The PDK used here is ASAP7 with modified .lib files: the timing, capacitance and power values were changed, while the .lef, .gds and wire RC files are unchanged. All results below are for the modified .lib, and differ from what the original PDK gives.

`src/rtl/dcache_pkg.sv`:
```
// Shared load-size encodings and block geometry helpers for the DCache load path.
package dcache_pkg;

    localparam logic [1:0] LS_BYTE = 2'b00;
    localparam logic [1:0] LS_HALF = 2'b01;
    localparam logic [1:0] LS_WORD = 2'b10;

    typedef enum logic [1:0] {
        BufEmpty,
        BufOne,
        BufFull
    } buf_state_e;

    function automatic int unsigned block_width(input int unsigned offset_len);
        return 8 << offset_len;
    endfunction

    function automatic int unsigned word_count(input int unsigned offset_len);
        return 1 << (offset_len - 2);
    endfunction

endpackage

```
`src/rtl/dcache_load_extract_load_extend.sv`:
```
// Combinational word/byte/half select with sign/zero extension and misalignment detect.
// Misalignment trapping is enabled by defining DCACHE_LDX_MISALIGN_TRAP_EN.
module load_extend
    import dcache_pkg::*;
#(
    parameter int unsigned Offset_len = 6
) (
    input  logic [block_width(Offset_len)-1:0] block_i,
    input  logic [Offset_len-1:0]              offset_i,
    input  logic [1:0]                         size_i,
    input  logic                               unsigned_i,
    output logic [31:0]                        data_o,
    output logic                               err_o
);

    localparam int unsigned BlockW = block_width(Offset_len);

    logic [31:0] word;
    logic [31:0] byte_sh;
    logic [31:0] half_sh;

    if (Offset_len > 2) begin : g_multi_word
        logic [BlockW-1:0] block_sh;
        assign block_sh = block_i >> {offset_i[Offset_len-1:2], 5'b00000};
        assign word     = block_sh[31:0];
    end else begin : g_single_word
        assign word = block_i[31:0];
    end

    assign byte_sh = word >> {offset_i[1:0], 3'b000};
    assign half_sh = word >> {offset_i[1], 4'b0000};

    always_comb begin
        data_o = word;
        err_o  = 1'b0;
        case (size_i)
            LS_BYTE: data_o = {{24{~unsigned_i & byte_sh[7]}}, byte_sh[7:0]};
            LS_HALF: data_o = {{16{~unsigned_i & half_sh[15]}}, half_sh[15:0]};
            default: data_o = word;
        endcase
`ifdef DCACHE_LDX_MISALIGN_TRAP_EN
        case (size_i)
            LS_BYTE: err_o = 1'b0;
            LS_HALF: err_o = offset_i[0];
            LS_WORD: err_o = |offset_i[1:0];
            default: err_o = 1'b1;
        endcase
        if (err_o) begin
            data_o = 32'h0;
        end
`endif
    end

endmodule

```
`src/rtl/dcache_load_extract.sv`:
```
// DCache load-return stage: extracts the addressed datum and registers it in a 2-entry skid buffer.
// Optional misalignment trap: DCACHE_LDX_MISALIGN_TRAP_EN (see load_extend).
module dcache_load_extract
    import dcache_pkg::*;
#(
    parameter int unsigned Offset_len = 6,
    parameter int unsigned ID_len     = 4
) (
    input  logic                               clk,
    input  logic                               rst,
    input  logic                               in_valid,
    output logic                               in_ready,
    input  logic [block_width(Offset_len)-1:0] in_block,
    input  logic [Offset_len-1:0]              in_offset,
    input  logic [1:0]                         in_size,
    input  logic                               in_unsigned,
    input  logic [ID_len-1:0]                  in_id,
    output logic                               out_valid,
    input  logic                               out_ready,
    output logic [31:0]                        out_data,
    output logic [ID_len-1:0]                  out_id,
    output logic                               out_err
);

    logic [31:0] ext_data;
    logic        ext_err;

    load_extend #(
        .Offset_len(Offset_len)
    ) u_load_extend (
        .block_i   (in_block),
        .offset_i  (in_offset),
        .size_i    (in_size),
        .unsigned_i(in_unsigned),
        .data_o    (ext_data),
        .err_o     (ext_err)
    );

    buf_state_e        state_q, state_d;
    logic              in_ready_q, in_ready_d;
    logic [31:0]       head_data_q, head_data_d;
    logic [ID_len-1:0] head_id_q, head_id_d;
    logic              head_err_q, head_err_d;
    logic [31:0]       skid_data_q, skid_data_d;
    logic [ID_len-1:0] skid_id_q, skid_id_d;
    logic              skid_err_q, skid_err_d;
    logic              in_fire;
    logic              out_fire;

    assign out_valid = (state_q != BufEmpty);
    assign in_ready  = in_ready_q;
    assign out_data  = head_data_q;
    assign out_id    = head_id_q;
    assign out_err   = head_err_q;
    assign in_fire   = in_valid & in_ready_q;
    assign out_fire  = out_valid & out_ready;

    always_comb begin
        state_d     = state_q;
        head_data_d = head_data_q;
        head_id_d   = head_id_q;
        head_err_d  = head_err_q;
        skid_data_d = skid_data_q;
        skid_id_d   = skid_id_q;
        skid_err_d  = skid_err_q;
        case (state_q)
            BufEmpty: begin
                if (in_fire) begin
                    head_data_d = ext_data;
                    head_id_d   = in_id;
                    head_err_d  = ext_err;
                    state_d     = BufOne;
                end
            end
            BufOne: begin
                if (in_fire && out_fire) begin
                    head_data_d = ext_data;
                    head_id_d   = in_id;
                    head_err_d  = ext_err;
                end else if (in_fire) begin
                    skid_data_d = ext_data;
                    skid_id_d   = in_id;
                    skid_err_d  = ext_err;
                    state_d     = BufFull;
                end else if (out_fire) begin
                    state_d = BufEmpty;
                end
            end
            BufFull: begin
                if (out_fire) begin
                    head_data_d = skid_data_q;
                    head_id_d   = skid_id_q;
                    head_err_d  = skid_err_q;
                    state_d     = BufOne;
                end
            end
            default: state_d = BufEmpty;
        endcase
        // Registered so in_ready never combinationally depends on out_ready.
        in_ready_d = (state_d != BufFull);
    end

    always_ff @(posedge clk) begin
        if (rst) begin
            state_q     <= BufEmpty;
            in_ready_q  <= 1'b1;
            head_data_q <= '0;
            head_id_q   <= '0;
            head_err_q  <= 1'b0;
            skid_data_q <= '0;
            skid_id_q   <= '0;
            skid_err_q  <= 1'b0;
        end else begin
            state_q     <= state_d;
            in_ready_q  <= in_ready_d;
            head_data_q <= head_data_d;
            head_id_q   <= head_id_d;
            head_err_q  <= head_err_d;
            skid_data_q <= skid_data_d;
            skid_id_q   <= skid_id_d;
            skid_err_q  <= skid_err_d;
        end
    end

endmodule

```
`config.mk`:
```
export PLATFORM = asap7
export DESIGN_NAME = dcache_load_extract
export DESIGN_NICKNAME = d
export VERILOG_FILES = /design/src/rtl/dcache_pkg.sv /design/src/rtl/dcache_load_extract_load_extend.sv /design/src/rtl/dcache_load_extract.sv
export SDC_FILE = /design/constraint.sdc
export NUM_CORES = 1
export LEC_CHECK = 0
export ABC_AREA = 1
export ABC_CLOCK_PERIOD_IN_PS = 430
export BC_NLDM_LIB_FILES = /design/modified/asap7sc7p5t_AO_RVT_FF_nldm_211120.lib /design/modified/asap7sc7p5t_INVBUF_RVT_FF_nldm_220122.lib /design/modified/asap7sc7p5t_OA_RVT_FF_nldm_211120.lib /design/modified/asap7sc7p5t_SIMPLE_RVT_FF_nldm_211120.lib /design/modified/asap7sc7p5t_SEQ_RVT_FF_nldm_220123.lib
export CORE_UTILIZATION = 45
export CORNER = BC
export CTS_CLUSTER_DIAMETER = 20
export CTS_CLUSTER_SIZE = 30
export DETAILED_ROUTE_END_ITERATION = 6
export DONT_BUFFER_PORTS = 1
export GPL_TIMING_DRIVEN = 1
export PLACE_DENSITY_LB_ADDON = 0.3
export SETUP_SLACK_MARGIN = 5.0
export SYNTH_ARGS = -nofsm -noshare
export SYNTH_HDL_FRONTEND = slang
export SYNTH_SLANG_ARGS = --single-unit
```
`constraint.sdc`:
```
# times in ps, capacitances in fF
create_clock -name clk -period 430 [get_ports clk]
set_clock_uncertainty 10 [all_clocks]
set_input_delay 107.5 -clock clk [delete_from_list [all_inputs] [get_ports clk]]
set_output_delay 107.5 -clock clk [all_outputs]
set_load 3 [all_outputs]
```
`asap7_excerpts/config.mk`:
```
# From asap7/config.mk (excerpt)
# A value set with ?= is a default, which the design's own settings replace.
export DONT_USE_CELLS          = *x1p*_ASAP7* *xp*_ASAP7*
export DONT_USE_CELLS          += SDF* ICG*
export MIN_ROUTING_LAYER       ?= M2
export MIN_CLK_ROUTING_LAYER   ?= M4
export MAX_ROUTING_LAYER       ?= M7
```
`asap7_excerpts/tech.lef`:
```
# From asap7/lef/asap7_tech_1x_201209.lef (excerpt)
LAYER M2
  TYPE ROUTING ;
  DIRECTION HORIZONTAL ;
  WIDTH 0.018 ;
  PITCH 0.045 0.036 ;
END M2
LAYER M3
  TYPE ROUTING ;
  DIRECTION VERTICAL ;
  PITCH 0.036 ;
  WIDTH 0.018 ;
END M3
LAYER M4
  TYPE ROUTING ;
  DIRECTION HORIZONTAL ;
  PITCH 0.048 ;
  WIDTH 0.024 ;
END M4
LAYER M5
  TYPE ROUTING ;
  DIRECTION VERTICAL ;
  PITCH 0.048 ;
  WIDTH 0.024 ;
END M5
LAYER M6
  TYPE ROUTING ;
  DIRECTION HORIZONTAL ;
  PITCH 0.064 ;
  WIDTH 0.032 ;
END M6
LAYER M7
  TYPE ROUTING ;
  DIRECTION VERTICAL ;
  PITCH 0.064 ;
  WIDTH 0.032 ;
  TYPE ROUTING ;
  DIRECTION VERTICAL ;
END M7
# From asap7/lef/asap7sc7p5t_28_R_1x_220121a.lef (excerpt)
SITE asap7sc7p5t
  CLASS CORE ;
  SIZE 0.054 BY 0.270 ;
END asap7sc7p5t
```
`asap7_excerpts/setRC.tcl`:
```
# From asap7/setRC.tcl (excerpt)
# kohm/um and fF/um, for estimates until the routed wires are extracted.
set_layer_rc -layer M2 -resistance 4.62311E-02 -capacitance 1.84542E-01
set_layer_rc -layer M3 -resistance 3.63251E-02 -capacitance 1.53955E-01
set_layer_rc -layer M4 -resistance 2.03083E-02 -capacitance 1.89434E-01
set_layer_rc -layer M5 -resistance 1.93005E-02 -capacitance 1.71593E-01
set_layer_rc -layer M6 -resistance 1.18619E-02 -capacitance 1.76146E-01
set_layer_rc -layer M7 -resistance 1.25311E-02 -capacitance 1.47030E-01
set_wire_rc -signal -resistance 3.23151E-02 -capacitance 1.73323E-01
set_wire_rc -clock -resistance 5.13971E-02 -capacitance 1.44549E-01
```
`asap7_excerpts/modified/cells.lib`:
```
/* Modified .lib (not the original ASAP7 values) */
/* An excerpt, not the whole library; the values are the modified ones that the flow read. It holds,
   for a selection of cell families, the type with the most instances after synthesis (run 1). Some
   cells of the worst setup path after synthesis (run 1) are included. Some of that path's arcs have
   their delay table, with only the index points near the path's slews and loads. The other tables
   are samples, cut to their first index points. All files have the units and conditions of the
   first. Other cells, attributes and tables are omitted. */
/* /design/modified/asap7sc7p5t_AO_RVT_FF_nldm_211120.lib (modified) */
library (asap7sc7p5t_AO_RVT_FF_nldm_211120) {
  delay_model : table_lookup;
  capacitive_load_unit (1,ff);
  leakage_power_unit : "1pW";
  time_unit : "1ps";
  voltage_unit : "1V";
  nom_voltage : 0.77;
  lu_table_template (delay_template_7x7_x1) {
    variable_1 : input_net_transition;
    variable_2 : total_output_net_capacitance;
  }
  cell (AO21x1_ASAP7_75t_R) {
    area : 0.08748;
    leakage_power () {
      value : 181.253;
    }
    pin (Y) {
      direction : output;
      function : "(A1 * A2) + (B)";
      timing () {
        related_pin : "A1";
        timing_sense : positive_unate;
        timing_type : combinational;
        cell_fall (delay_template_7x7_x1) {
          index_1 ("5, 10");
          index_2 ("0.72, 1.44, 2.88");
          values ( \
            "17.9639, 20.7158, 25.4824", \
            "19.8445, 22.5947, 27.3675" \
          );
        }
      }
    }
    pin (A1) {
      direction : input;
      capacitance : 0.613808;
      rise_capacitance : 0.613808;
      fall_capacitance : 0.605481;
    }
    pin (A2) {
      direction : input;
      capacitance : 0.627831;
      rise_capacitance : 0.627831;
      fall_capacitance : 0.627661;
    }
    pin (B) {
      direction : input;
      capacitance : 0.628118;
      rise_capacitance : 0.62055;
      fall_capacitance : 0.628118;
    }
  }
}
/* /design/modified/asap7sc7p5t_INVBUF_RVT_FF_nldm_220122.lib (modified) */
library (asap7sc7p5t_INVBUF_RVT_FF_nldm_211120) {
  lu_table_template (delay_template_7x7_x1) {
    variable_1 : input_net_transition;
    variable_2 : total_output_net_capacitance;
  }
  power_lut_template (power_template_7x7_x1) {
    variable_1 : input_transition_time;
    variable_2 : total_output_net_capacitance;
  }
  cell (BUFx2_ASAP7_75t_R) {
    area : 0.0729;
    leakage_power () {
      value : 140.905;
    }
    pin (Y) {
      direction : output;
      function : "A";
      timing () {
        related_pin : "A";
        timing_sense : positive_unate;
        timing_type : combinational;
        cell_rise (delay_template_7x7_x1) {
          index_1 ("10, 20, 40");
          index_2 ("5.76, 11.52");
          values ( \
            "26.8133, 36.8219", \
            "30.3065, 40.3137", \
            "35.205, 45.3076" \
          );
        }
      }
    }
    pin (A) {
      direction : input;
      capacitance : 0.611665;
      rise_capacitance : 0.611665;
      fall_capacitance : 0.611308;
    }
  }
  cell (INVx1_ASAP7_75t_R) {
    area : 0.04374;
    leakage_power () {
      value : 60.0138;
    }
    pin (Y) {
      direction : output;
      function : "!A";
      timing () {
        related_pin : "A";
        timing_sense : negative_unate;
        timing_type : combinational;
        cell_rise (delay_template_7x7_x1) {
          index_1 ("5, 10, 20, 40");
          index_2 ("0.72, 1.44, 2.88, 5.76, 11.52");
          values ( \
            "3.7066, 5.11599, 7.87579, 13.3191, 24.1999", \
            "4.76141, 6.31614, 9.0635, 14.5352, 25.394", \
            "6.25416, 8.31931, 11.5735, 17.0481, 27.8724", \
            "8.33947, 11.0781, 15.4373, 22.0382, 33.0341" \
          );
        }
      }
      internal_power () {
        related_pin : "A";
        rise_power (power_template_7x7_x1) {
          index_1 ("5, 10");
          index_2 ("0.72, 1.44, 2.88");
          values ( \
            "0.143625, 0.14792, 0.151445", \
            "0.138286, 0.140871, 0.143488" \
          );
        }
      }
    }
    pin (A) {
      direction : input;
      capacitance : 0.512787;
      rise_capacitance : 0.512759;
      fall_capacitance : 0.512787;
    }
  }
}
/* /design/modified/asap7sc7p5t_OA_RVT_FF_nldm_211120.lib (modified) */
library (asap7sc7p5t_OA_RVT_FF_nldm_211120) {
  lu_table_template (delay_template_7x7_x1) {
    variable_1 : input_net_transition;
    variable_2 : total_output_net_capacitance;
  }
  power_lut_template (power_template_7x7_x1) {
    variable_1 : input_transition_time;
    variable_2 : total_output_net_capacitance;
  }
  cell (OAI21x1_ASAP7_75t_R) {
    area : 0.11664;
    leakage_power () {
      value : 117.215;
    }
    pin (Y) {
      direction : output;
      function : "(!A1 * !A2) + (!B)";
      timing () {
        related_pin : "A2";
        timing_sense : negative_unate;
        timing_type : combinational;
        cell_fall (delay_template_7x7_x1) {
          index_1 ("5, 10, 20, 40");
          index_2 ("0.72, 1.44, 2.88, 5.76, 11.52, 23.04");
          values ( \
            "5.64944, 7.01527, 9.69284, 14.9877, 25.5455, 46.6432", \
            "6.4767, 7.93305, 10.6248, 15.9429, 26.4915, 47.6251", \
            "7.69632, 9.34186, 12.2968, 17.8104, 28.3655, 49.4899", \
            "9.35493, 11.3877, 14.8844, 21.0007, 32.1575, 53.2283" \
          );
        }
      }
      internal_power () {
        related_pin : "B";
        when : "(!A1 * A2)";
        rise_power (power_template_7x7_x1) {
          index_1 ("5, 10");
          index_2 ("0.72, 1.44");
          values ( \
            "0.529031, 0.53926", \
            "0.516775, 0.522948" \
          );
        }
      }
    }
    pin (A1) {
      direction : input;
      capacitance : 1.12768;
      rise_capacitance : 1.12768;
      fall_capacitance : 1.11468;
    }
    pin (A2) {
      direction : input;
      capacitance : 0.981817;
      rise_capacitance : 0.980625;
      fall_capacitance : 0.981817;
    }
    pin (B) {
      direction : input;
      capacitance : 1.25479;
      rise_capacitance : 1.25423;
      fall_capacitance : 1.25479;
    }
  }
}
/* /design/modified/asap7sc7p5t_SIMPLE_RVT_FF_nldm_211120.lib (modified) */
library (asap7sc7p5t_SIMPLE_RVT_FF_nldm_250407) {
  lu_table_template (delay_template_7x7) {
    variable_1 : input_net_transition;
    variable_2 : total_output_net_capacitance;
  }
  cell (AND2x2_ASAP7_75t_R) {
    area : 0.08748;
    cell_leakage_power : 119.72;
    leakage_power () {
      value : 119.72;
    }
    pin (Y) {
      direction : output;
      function : "(A * B)";
      timing () {
        related_pin : "A";
        timing_sense : positive_unate;
        timing_type : combinational;
        cell_rise (delay_template_7x7) {
          index_1 ("5, 10, 20");
          index_2 ("1.44, 2.88, 5.76");
          values ( \
            "14.0734, 16.4832, 20.6401", \
            "15.0128, 17.4203, 21.5717", \
            "16.6892, 19.1095, 23.2732" \
          );
        }
      }
    }
    pin (A) {
      direction : input;
      capacitance : 0.565527;
      rise_capacitance : 0.565527;
      fall_capacitance : 0.554236;
    }
    pin (B) {
      direction : input;
      capacitance : 0.577011;
      rise_capacitance : 0.576139;
      fall_capacitance : 0.577011;
    }
  }
  cell (NAND2x1_ASAP7_75t_R) {
    area : 0.08748;
    cell_leakage_power : 183.287;
    leakage_power () {
      value : 183.287;
    }
    pin (Y) {
      direction : output;
      function : "(!A) + (!B)";
      timing () {
        related_pin : "B";
        timing_sense : negative_unate;
        timing_type : combinational;
        cell_rise (delay_template_7x7) {
          index_1 ("5, 10, 20, 40");
          index_2 ("0.72, 1.44, 2.88");
          values ( \
            "7.35094, 9.80827, 14.4871", \
            "9.20857, 11.7013, 16.3904", \
            "11.8545, 15.1512, 20.3725", \
            "15.729, 20.0482, 26.9027" \
          );
        }
      }
    }
    pin (A) {
      direction : input;
      capacitance : 0.830815;
      rise_capacitance : 0.830815;
      fall_capacitance : 0.804889;
    }
    pin (B) {
      direction : input;
      capacitance : 0.832023;
      rise_capacitance : 0.830784;
      fall_capacitance : 0.832023;
    }
  }
  cell (NOR2x1_ASAP7_75t_R) {
    area : 0.08748;
    cell_leakage_power : 113.765;
    leakage_power () {
      value : 113.765;
    }
    pin (Y) {
      direction : output;
      function : "(!A * !B)";
      timing () {
        related_pin : "A";
        timing_sense : negative_unate;
        timing_type : combinational;
        cell_rise (delay_template_7x7) {
          index_1 ("5, 10, 20, 40");
          index_2 ("0.72, 1.44, 2.88, 5.76");
          values ( \
            "8.9924, 11.496, 16.3928, 26.0729", \
            "10.6076, 13.1912, 18.1125, 27.8236", \
            "12.6886, 15.7689, 21.2372, 31.0391", \
            "15.4851, 19.2752, 25.8175, 36.9774" \
          );
        }
      }
    }
    pin (A) {
      direction : input;
      capacitance : 1.1766;
      rise_capacitance : 1.13697;
      fall_capacitance : 1.1766;
    }
    pin (B) {
      direction : input;
      capacitance : 1.19253;
      rise_capacitance : 1.19253;
      fall_capacitance : 1.19041;
    }
  }
  cell (OR2x2_ASAP7_75t_R) {
    area : 0.08748;
    cell_leakage_power : 190.102;
    leakage_power () {
      value : 190.102;
    }
    pin (Y) {
      direction : output;
      function : "(A) + (B)";
      timing () {
        related_pin : "A";
        timing_sense : positive_unate;
        timing_type : combinational;
        cell_rise (delay_template_7x7) {
          index_1 ("5, 10, 20");
          index_2 ("1.44, 2.88");
          values ( \
            "16.9976, 19.8004", \
            "18.8548, 21.6504", \
            "22.3552, 25.1507" \
          );
        }
      }
    }
    pin (A) {
      direction : input;
      capacitance : 0.470778;
      rise_capacitance : 0.460439;
      fall_capacitance : 0.470778;
    }
    pin (B) {
      direction : input;
      capacitance : 0.469074;
      rise_capacitance : 0.469074;
      fall_capacitance : 0.468606;
    }
  }
  cell (TIELOx1_ASAP7_75t_R) {
    area : 0.04374;
    cell_leakage_power : 1.80223;
    leakage_power () {
      value : 1.80223;
    }
    pin (L) {
      direction : output;
      function : "0";
    }
  }
}
/* /design/modified/asap7sc7p5t_SEQ_RVT_FF_nldm_220123.lib (modified) */
library (asap7sc7p5t_SEQ_RVT_FF_nldm_220123) {
  lu_table_template (delay_template_7x7) {
    variable_1 : input_net_transition;
    variable_2 : total_output_net_capacitance;
  }
  power_lut_template (passive_power_template_7x1) {
    variable_1 : input_transition_time;
  }
  cell (DFFHQNx1_ASAP7_75t_R) {
    area : 0.2916;
    leakage_power () {
      value : 245.638;
    }
    pin (QN) {
      direction : output;
      function : "IQN";
      timing () {
        related_pin : "CLK";
        timing_sense : non_unate;
        timing_type : rising_edge;
        cell_rise (delay_template_7x7) {
          index_1 ("5, 10, 20");
          index_2 ("0.72, 1.44");
          values ( \
            "35.7802, 39.3114", \
            "37.4475, 40.9365", \
            "40.1652, 43.6985" \
          );
        }
      }
    }
    pin (CLK) {
      direction : input;
      capacitance : 0.50635;
      rise_capacitance : 0.501926;
      fall_capacitance : 0.50635;
      internal_power () {
        when : "(!D * !QN)";
        fall_power (passive_power_template_7x1) {
          index_1 ("5, 10");
          values ( \
            "0.919722, 0.912298" \
          );
        }
      }
    }
    pin (D) {
      direction : input;
      capacitance : 0.602709;
      rise_capacitance : 0.602709;
      fall_capacitance : 0.600678;
    }
    ff (IQN,IQNN) {
      clocked_on : "CLK";
      next_state : "!D";
    }
  }
}
```
The following results are with the modified .lib, not the original.
; ---- Cells and area after synthesis (run 1), for the excerpt's cell types
[synth_cells_by_type]
columns = lib_cell, n, total_area_um2
row1 = OAI21x1, 539, 62.869
row2 = INVx1, 439, 19.202
row3 = NOR2x1, 175, 15.309
row4 = AO21x1, 153, 13.384
row5 = NAND2x1, 138, 12.072
row6 = BUFx2, 99, 7.217
row7 = DFFHQNx1, 75, 21.870
row8 = OR2x2, 25, 2.187
row9 = AND2x2, 17, 1.487
row10 = TIELOx1, 1, 0.044
row11 = types not in the excerpt (13), 180, 19.756
row12 = total, 1841, 175.397

; ---- Cell delays on the worst setup path before layout (run 1)
; No wires, ideal clock.
[synth_path_start]
path_type = input to register
port_arrival_ps = 107.5
[synth_arcs]
columns = lib_cell, arc, edge_in_out, input_slew_ps, output_load_fF, arc_delay_ps
row1 = BUFx3, A -> Y, fall -> fall, 0.0, 6.75, 20.3
row2 = INVx1, A -> Y, fall -> rise, 18.5, 4.37, 14.0
row3 = BUFx2, A -> Y, rise -> rise, 21.0, 11.38, 40.3
row4 = OAI21x1, B -> Y, rise -> fall, 47.2, 1.18, 13.3
row5 = NOR2x1, A -> Y, fall -> rise, 16.2, 1.96, 16.7
row6 = OAI21x1, A2 -> Y, rise -> fall, 21.9, 1.12, 8.8
row7 = INVx1, A -> Y, fall -> rise, 10.9, 0.98, 5.5
row8 = OAI21x1, A2 -> Y, rise -> fall, 6.6, 0.83, 6.1
row9 = NAND2x1, B -> Y, fall -> rise, 9.1, 1.49, 11.5
row10 = OAI21x1, A2 -> Y, rise -> fall, 17.1, 6.40, 18.4
row11 = BUFx6f, A -> Y, fall -> fall, 31.9, 8.32, 28.4
row12 = NAND2x1, B -> Y, fall -> rise, 14.5, 1.49, 13.5
row13 = INVx1, A -> Y, rise -> fall, 18.4, 0.61, 4.9
row14 = AO21x1, A1 -> Y, fall -> fall, 5.6, 0.51, 17.4
row15 = INVx1, A -> Y, fall -> rise, 8.3, 0.60, 4.2
[synth_path_end]
arrival_time_ps = 330.7
t_required_ps = 404.3
setup_slack_ps = 73.5

The following results are with the modified .lib, not the original.
==> results of run 1 <==
==> path summary, 6_finish.rpt <==
path / from / slack (ps) / end / depth (start not counted)
hold / removal: in_id[2] / 39 / skid_id_q[2]$_SDFFE_PP0P_ / 3
setup reg to reg: state_q[1]$_SDFF_PP0_ / 129 / out_data[11]$_SDFFE_PP0P_ / 10
setup / recovery: in_offset[2] / 62 / out_data[16]$_SDFFE_PP0P_ / 17
hold reg to reg: skid_id_q[1]$_SDFFE_PP0P_ / 39 / skid_id_q[1]$_SDFFE_PP0P_ / 2
==> state kept, by name (all words and copies together) (netlist names) <==
| signal | cells |
|---|---|
| skid_data_q | 32 |
| skid_id_q | 4 |
| out_data | 32 |
| state_q | 2 |
| in_ready | 1 |
| out_id | 4 |
==> placed cells by master, fill, tap and decap left out, drive strengths merged <==
cell / Yosys / final
OAI21: 539 / 539
INV: 442 / 446
NOR2: 175 / 175
AO21: 153 / 153
NAND2: 138 / 138
BUF: 141 / 81
DFFHQN: 75 / 75
OA21: 61 / 61
OA211: 43 / 43
OR2: 25 / 25
AND2: 17 / 17
AOI21: 9 / 9
AND3: 9 / 9
OAI22: 9 / 9
NAND3: 3 / 3
CKINVDC: 0 / 3
OR3: 1 / 1
TIELO: 1 / 1
==> cell type report <==
class / instances / area [µm²] / area share [%]
timing repair buffer: 72 / 8.75 / 4.89
sequential: 75 / 21.9 / 12.2
inverter: 442 / 19.4 / 10.9
clock buffer: 9 / 0.919 / 0.514
clock inverter: 7 / 1.37 / 0.766
tap: 144 / 4.20 / 2.35
tie: 1 / 0.0437 / 0.0245
multi-input combinational: 1182 / 122 / 68.4
==> worst max-delay path: cells and delay by family <==
family	cells	cell delay, ps
compound gates	5	66
buf+inv	6	91
simple gates	6	115
==> layer usage <==
layer  vias to the layer above  wire (µm)
M1                        5704          -
M2                        7610       1890
M3                        1222       2340
M4                         417        822
M5                          12        518
M6                          10          0
M7                           -          0
==> power by group through the flow <==
stage / clock (W) / combinational (W) / sequential (W)
after floorplan: 0 / 0.000460 / 0.000379
after global placement: 0 / 0.000496 / 0.000379
after detailed placement: 0 / 0.000496 / 0.000379
after CTS: 0.000182 / 0.000497 / 0.000366
after global routing: 0.000190 / 0.000534 / 0.000367
final: 0.000180 / 0.000512 / 0.000366
==> logic make-up (layout without fill, tap and decap cells) <==
kind of cell / count (synthesis) / in the layout / synth area share [%]
AOI/OAI and AO/OA: 814 / 814 / 51.2
buffers and inverters: 583 / 530 / 17.8
and+or+nand+nor: 368 / 368 / 18.5
DFF: 75 / 75 / 12.5
other: 1 / 1 / 0.0249
==> through the flow <==
step	power, W	utilization, %
CTS	0.00104	46.6
floorplan	0.000839	-
detailed placement	0.000876	46.0
global placement	0.000876	46.0
global route	0.00109	46.7
finish	0.00106	46.7
==> reports/results.txt, run 1 <==
DP Cell Count - 1915
combinational power share - 48.4%
post-CTS setup buffer count - 0
clk buf depth - 2
Sw Ratio - 37.3%
drt via density - 7.75
main area contributors after synthesis - OAI21x1, DFFHQNx1, INVx1
GRT Total Usage - 13.7%
Yosys reg bits - 75
CTS Buf Count - 9
Post-Syn Area - 175 µm²
largest net degree at the start of global routing - 123
area leader, netlist - OAI21x1
dpl hpwl - 4660 µm
final std cell area, no fill - 179 µm²
DR vias - 14975
area delta synth->final - 1.98%
Post-CTS Resized - 0
drc violations - 0
GRT busiest layer - M2
Final min period - 368 ps
share of layout cells above drive strength 1 - 13.3%
Routability Congestion - 0.639
leakage power - 169 nW
Worst IR Drop VDD - 2290 µV
Worst Setup End Kind - register
Starting Density - 45.8%
Crit-path slowest cell - OAI21x1
Clock Tree Root - BUFx4
Post-Route WL - 5580 µm
wire length per cell - 2.89 µm
Sw Pwr - 0.000395 W
power density over cell area - 5910 mW/mm²
Async SR Flop Fraction - 0%
max incr delay on CP - 37 ps
P_int - 0.000663 W
WP data required - 475 ps
TNS Setup - 0 ps
Final period util - 85.7%
Startpoint Class - input pin
crit path kind - input pin to register
Worst-path clk slew - 26 ps
Hold Slack - 39.4 ps
Synth top cells by count - OAI21x1, INVx1, NOR2x1
post-synthesis sequential area ratio - 12.5%
clock share of power - 17.0%
final global-route overflow total - 0
final worst slack - 61.7 ps
fmax - 2720 MHz
Port Buf Inserts - 0
CP most frequent cell - OAI21x1
Seq pwr share - 34.6%
CP max FO - 32
die span in y - 21.7 µm
Initial DRC Count - 173
Core Area - 383 µm²
ys flop type - DFFHQNx1
M3 Usage GRT - 24.3%
Pins Over Slew Limit - 0
final hold violation count - 0
row count - 72
status - finished, final reports clean
Slew HR - 28.9%
grt M2 use - 28.3%
global routing usage on M4 - 8.41%
H-tree level count - 3
mean post-synth cell area - 0.0953 µm²
Layout Cells excl Fill - 1932
Final Setup Violations - 0
Mapped Nets - 2370
first-pass detailed-route iteration total - 4
RSZ-0062 raised after global routing - no
Cell variety after synth - 23
WP data arrival - 413 ps
MaxCap Viol Count - 0
Cell Chain, Critical Path - BUFx24 -> BUFx6f -> NAND2x1 -> INVx1 -> NOR2x1 -> NOR2x1 -> NOR2x1 -> OAI21x1 -> INVx1 -> OAI21x1 -> NAND2x1 -> OAI21x1 -> NAND2x1 -> OAI21x1 -> INVx1 -> OAI21x1 -> INVx1
first-pass GRT wire length - 8100 µm
TritonCTS Sinks - 75
Mapped Cells - 1841
worst slack, placed - 8.22 ps
Nets - 2312
filler cell count - 2099
top-count cell post-synth - OAI21x1
antenna cells - 0
TritonCTS clock tree - done
Die W - 21.7 µm
Area after DPL - 176 µm²
Yosys top cell area share - 35.8%
measured slew at the worst slew-check pin - 228 ps
YS warnings - 1
vias in the first global route - 13795
Hold WC Path Type - input pin to register
Worst-Skew Late Latency - 64 ps
final antenna-violating net count - 0
# IOs - 568
Die ar. - 473 µm²
Hold-fix buffers, CTS - 0
(Power assumes the default switching activity.)
==> run 2: changes to the inputs <==
==> constraint.sdc (replaced) <==
# times in ps, capacitances in fF
create_clock -name clk -period 430 [get_ports clk]
set_clock_uncertainty 10 [all_clocks]
set_input_delay 21.5 -clock clk [delete_from_list [all_inputs] [get_ports clk]]
set_output_delay 21.5 -clock clk [all_outputs]
set_load 3 [all_outputs]
The following results are with the modified .lib, not the original.
==> run 2 against run 1 <==
The flow now finishes with violations (max-slew violations, negative setup slack). Core utilization down 0.37 points. Critical path depth up 2. First-iteration DRC count up 46%. Count of clock-buffer cells in the layout up 1. Global-route usage up 0.14 points.
==> reports/results.txt, run 2 (synthesis results as in run 1) <==
status - finished with violations
violated checks - max-slew violations, negative setup slack
most common cell after layout, fill and taps aside - OAI21x1
DP Cell Count - 1874
# IOs - 568
Seq pwr share - 34.3%
first-pass GRT wire length - 8150 µm
die span in y - 21.7 µm
Hold Path Depth - 8
Startpoint Class - input pin
Final min period - 496 ps
drt via density - 7.79
RSZ-0062 raised after global routing - no
clk buf depth - 2
Slew HR - -40.3%
DR vias - 15112
Die ar. - 473 µm²
final worst slack - -66.1 ps
measured slew at the worst slew-check pin - 449 ps
CTS Buf Count - 9
Clock Tree Root - BUFx4
GRT Total Usage - 13.9%
most frequent cells in the layout - OAI21x1, INVx1, NOR2x1, AO21x1, NAND2x1
Worst IR Drop VDD - 1900 µV
worst reg2reg path depth - 10
Layout Cells excl Fill - 1939
combinational power share - 49.2%
Worst-path clk slew - 25 ps
Crit-path slowest cell - BUFx12f
dpl hpwl - 4600 µm
Port Buf Inserts - 0
Cell Chain, Critical Path - BUFx24 -> BUFx24 -> BUFx12f -> NAND2x1 -> INVx1 -> OAI21x1 -> OAI21x1 -> NOR2x1 -> OAI21x1 -> AND2x2 -> OAI21x1 -> BUFx2 -> INVx1 -> OAI21x1 -> BUFx2 -> OAI21x1 -> NAND2x1 -> NAND2x1 -> INVx1
P_int - 0.000676 W
Post-Route WL - 5650 µm
TritonCTS Sinks - 75
vias in the first global route - 13740
Sw Ratio - 36.7%
Storage cell area - 21.9 µm²
Pins Over Slew Limit - 58
Hold WC Path Type - input pin to register
leakage power - 167 nW
H-tree level count - 3
crit path kind - input pin to register
area delta synth->final - 1.17%
first-pass detailed-route iteration total - 4
Multi-input gate area - 122 µm²
MaxCap Viol Count - 0
max incr delay on CP - 82 ps
Core Area - 383 µm²
fmax - 2020 MHz
Nets - 2319
Sw Pwr - 0.000391 W
Final period util - 115%
drc violations - 0
Final Setup Violations - 29
TritonCTS clock tree - done
final global-route overflow total - 0
WP data arrival - 540 ps
Die W - 21.7 µm
share of layout cells above drive strength 1 - 13.6%
filler cell count - 2181
wire length per cell - 2.91 µm
largest net degree at the start of global routing - 123
WP data required - 474 ps
Worst-Skew Late Latency - 64 ps
CP most frequent cell - OAI21x1
Worst Setup End Kind - register
row count - 72
antenna cells - 0
post-CTS setup buffer count - 0
power density over cell area - 6020 mW/mm²
Routability Congestion - 0.644
clock share of power - 16.5%
final hold violation count - 0
final antenna-violating net count - 0
Starting Density - 45.8%
CP max FO - 106
Initial DRC Count - 252
worst slack, placed - 38.2 ps
-- run 2: cell count changes in the layout (fill, tap and decap cells not counted) --
| cell | delta |
|---|---|
| BUFx3 | -36 |
| BUFx16f | +1 |
| CKINVDCx6p67 | -1 |
| INVx3 | +2 |
| BUFx2 | +48 |
| INVx5 | -2 |
| BUFx6f | -5 |
| CKINVDCx5p33 | -2 |
| BUFx8 | +1 |
| BUFx24 | -2 |
| INVx1 | +1 |
| BUFx12f | +1 |
| INVx4 | +1 |
-- run 2: worst max-delay path, delay by kind of cell --
family	cells	cell delay [ps]
AOI/OAI and AO/OA	6	48
buffers and inverters	8	219
and+or+nand+nor	5	76
-- run 2: path summary, 6_finish.rpt --
kind / start / to / slack, ps
hold reg to reg: skid_data_q[1]$_SDFFE_PP0P_ / skid_data_q[1]$_SDFFE_PP0P_ / 45
setup / recovery: in_offset[2] / out_data[11]$_SDFFE_PP0P_ / -66
hold / removal: in_offset[0] / skid_data_q[4]$_SDFFE_PP0P_ / 0.8
setup reg to reg: state_q[1]$_SDFF_PP0_ / out_data[27]$_SDFFE_PP0P_ / 124
-- run 2: power by group through the flow --
stage	combinational [W]	clock (W)	sequential [W]
6_report	0.000525	0.000176	0.000366
5_1_grt	0.000545	0.000186	0.000367
4_1_cts	0.000505	0.000178	0.000366
3_5_place_dp	0.000480	0	0.000379
3_3_place_gp	0.000480	0	0.000379
2_1_floorplan	0.000460	0	0.000379
-- run 2: cell type report --
cell class / instances / share of cell area (%)
Clock buffer: 10 / 0.616
Timing Repair Buffer: 79 / 4.55
Tie cell: 1 / 0.0246
Clock inverter: 6 / 0.255
Inverter: 442 / 11.0
Multi-Input combinational cell: 1182 / 68.9
Tap cell: 144 / 2.37
Sequential cell: 75 / 12.3
-- run 2: what timing repair did --
| item | CTS | global route |
|---|---|---|
| gates resized for setup | 0 | 1 |
| hold buffers | 48 | 0 |
| hold endpoints to repair | 75 | 0 |
| endpoints found under the setup margin | 0 | 1 |
-- run 2: routing by layer --
| layer | share of wire [%] | wire length (µm) | GRT usage, % |
|---|---|---|---|
| M5 | 10 | 582 | 8.02 |
| M4 | 15 | 823 | 8.08 |
| M2 | 34 | 1920 | 28.9 |
| M6 | 0 | 0 | 0 |
| M7 | 0 | 0 | 0 |
| M3 | 41 | 2320 | 24.0 |
-- run 2: per-stage QoR --
step | util (%) | setup TNS (ps) | cell area [µm²] | total power [W] | hold WS, ps
finish | 46.3 | -659 | 177 | 0.00107 | 0.807
global route | 46.3 | 0 | 177 | 0.00110 | 1.75
CTS | 46.2 | 0 | 177 | 0.00105 | 0.0102
detailed placement | 44.9 | 0 | 172 | 0.000859 | 23.3
global placement | 44.9 | 0 | 172 | 0.000860 | 23.2
floorplan | - | 0 | 175 | 0.000839 | 21.8
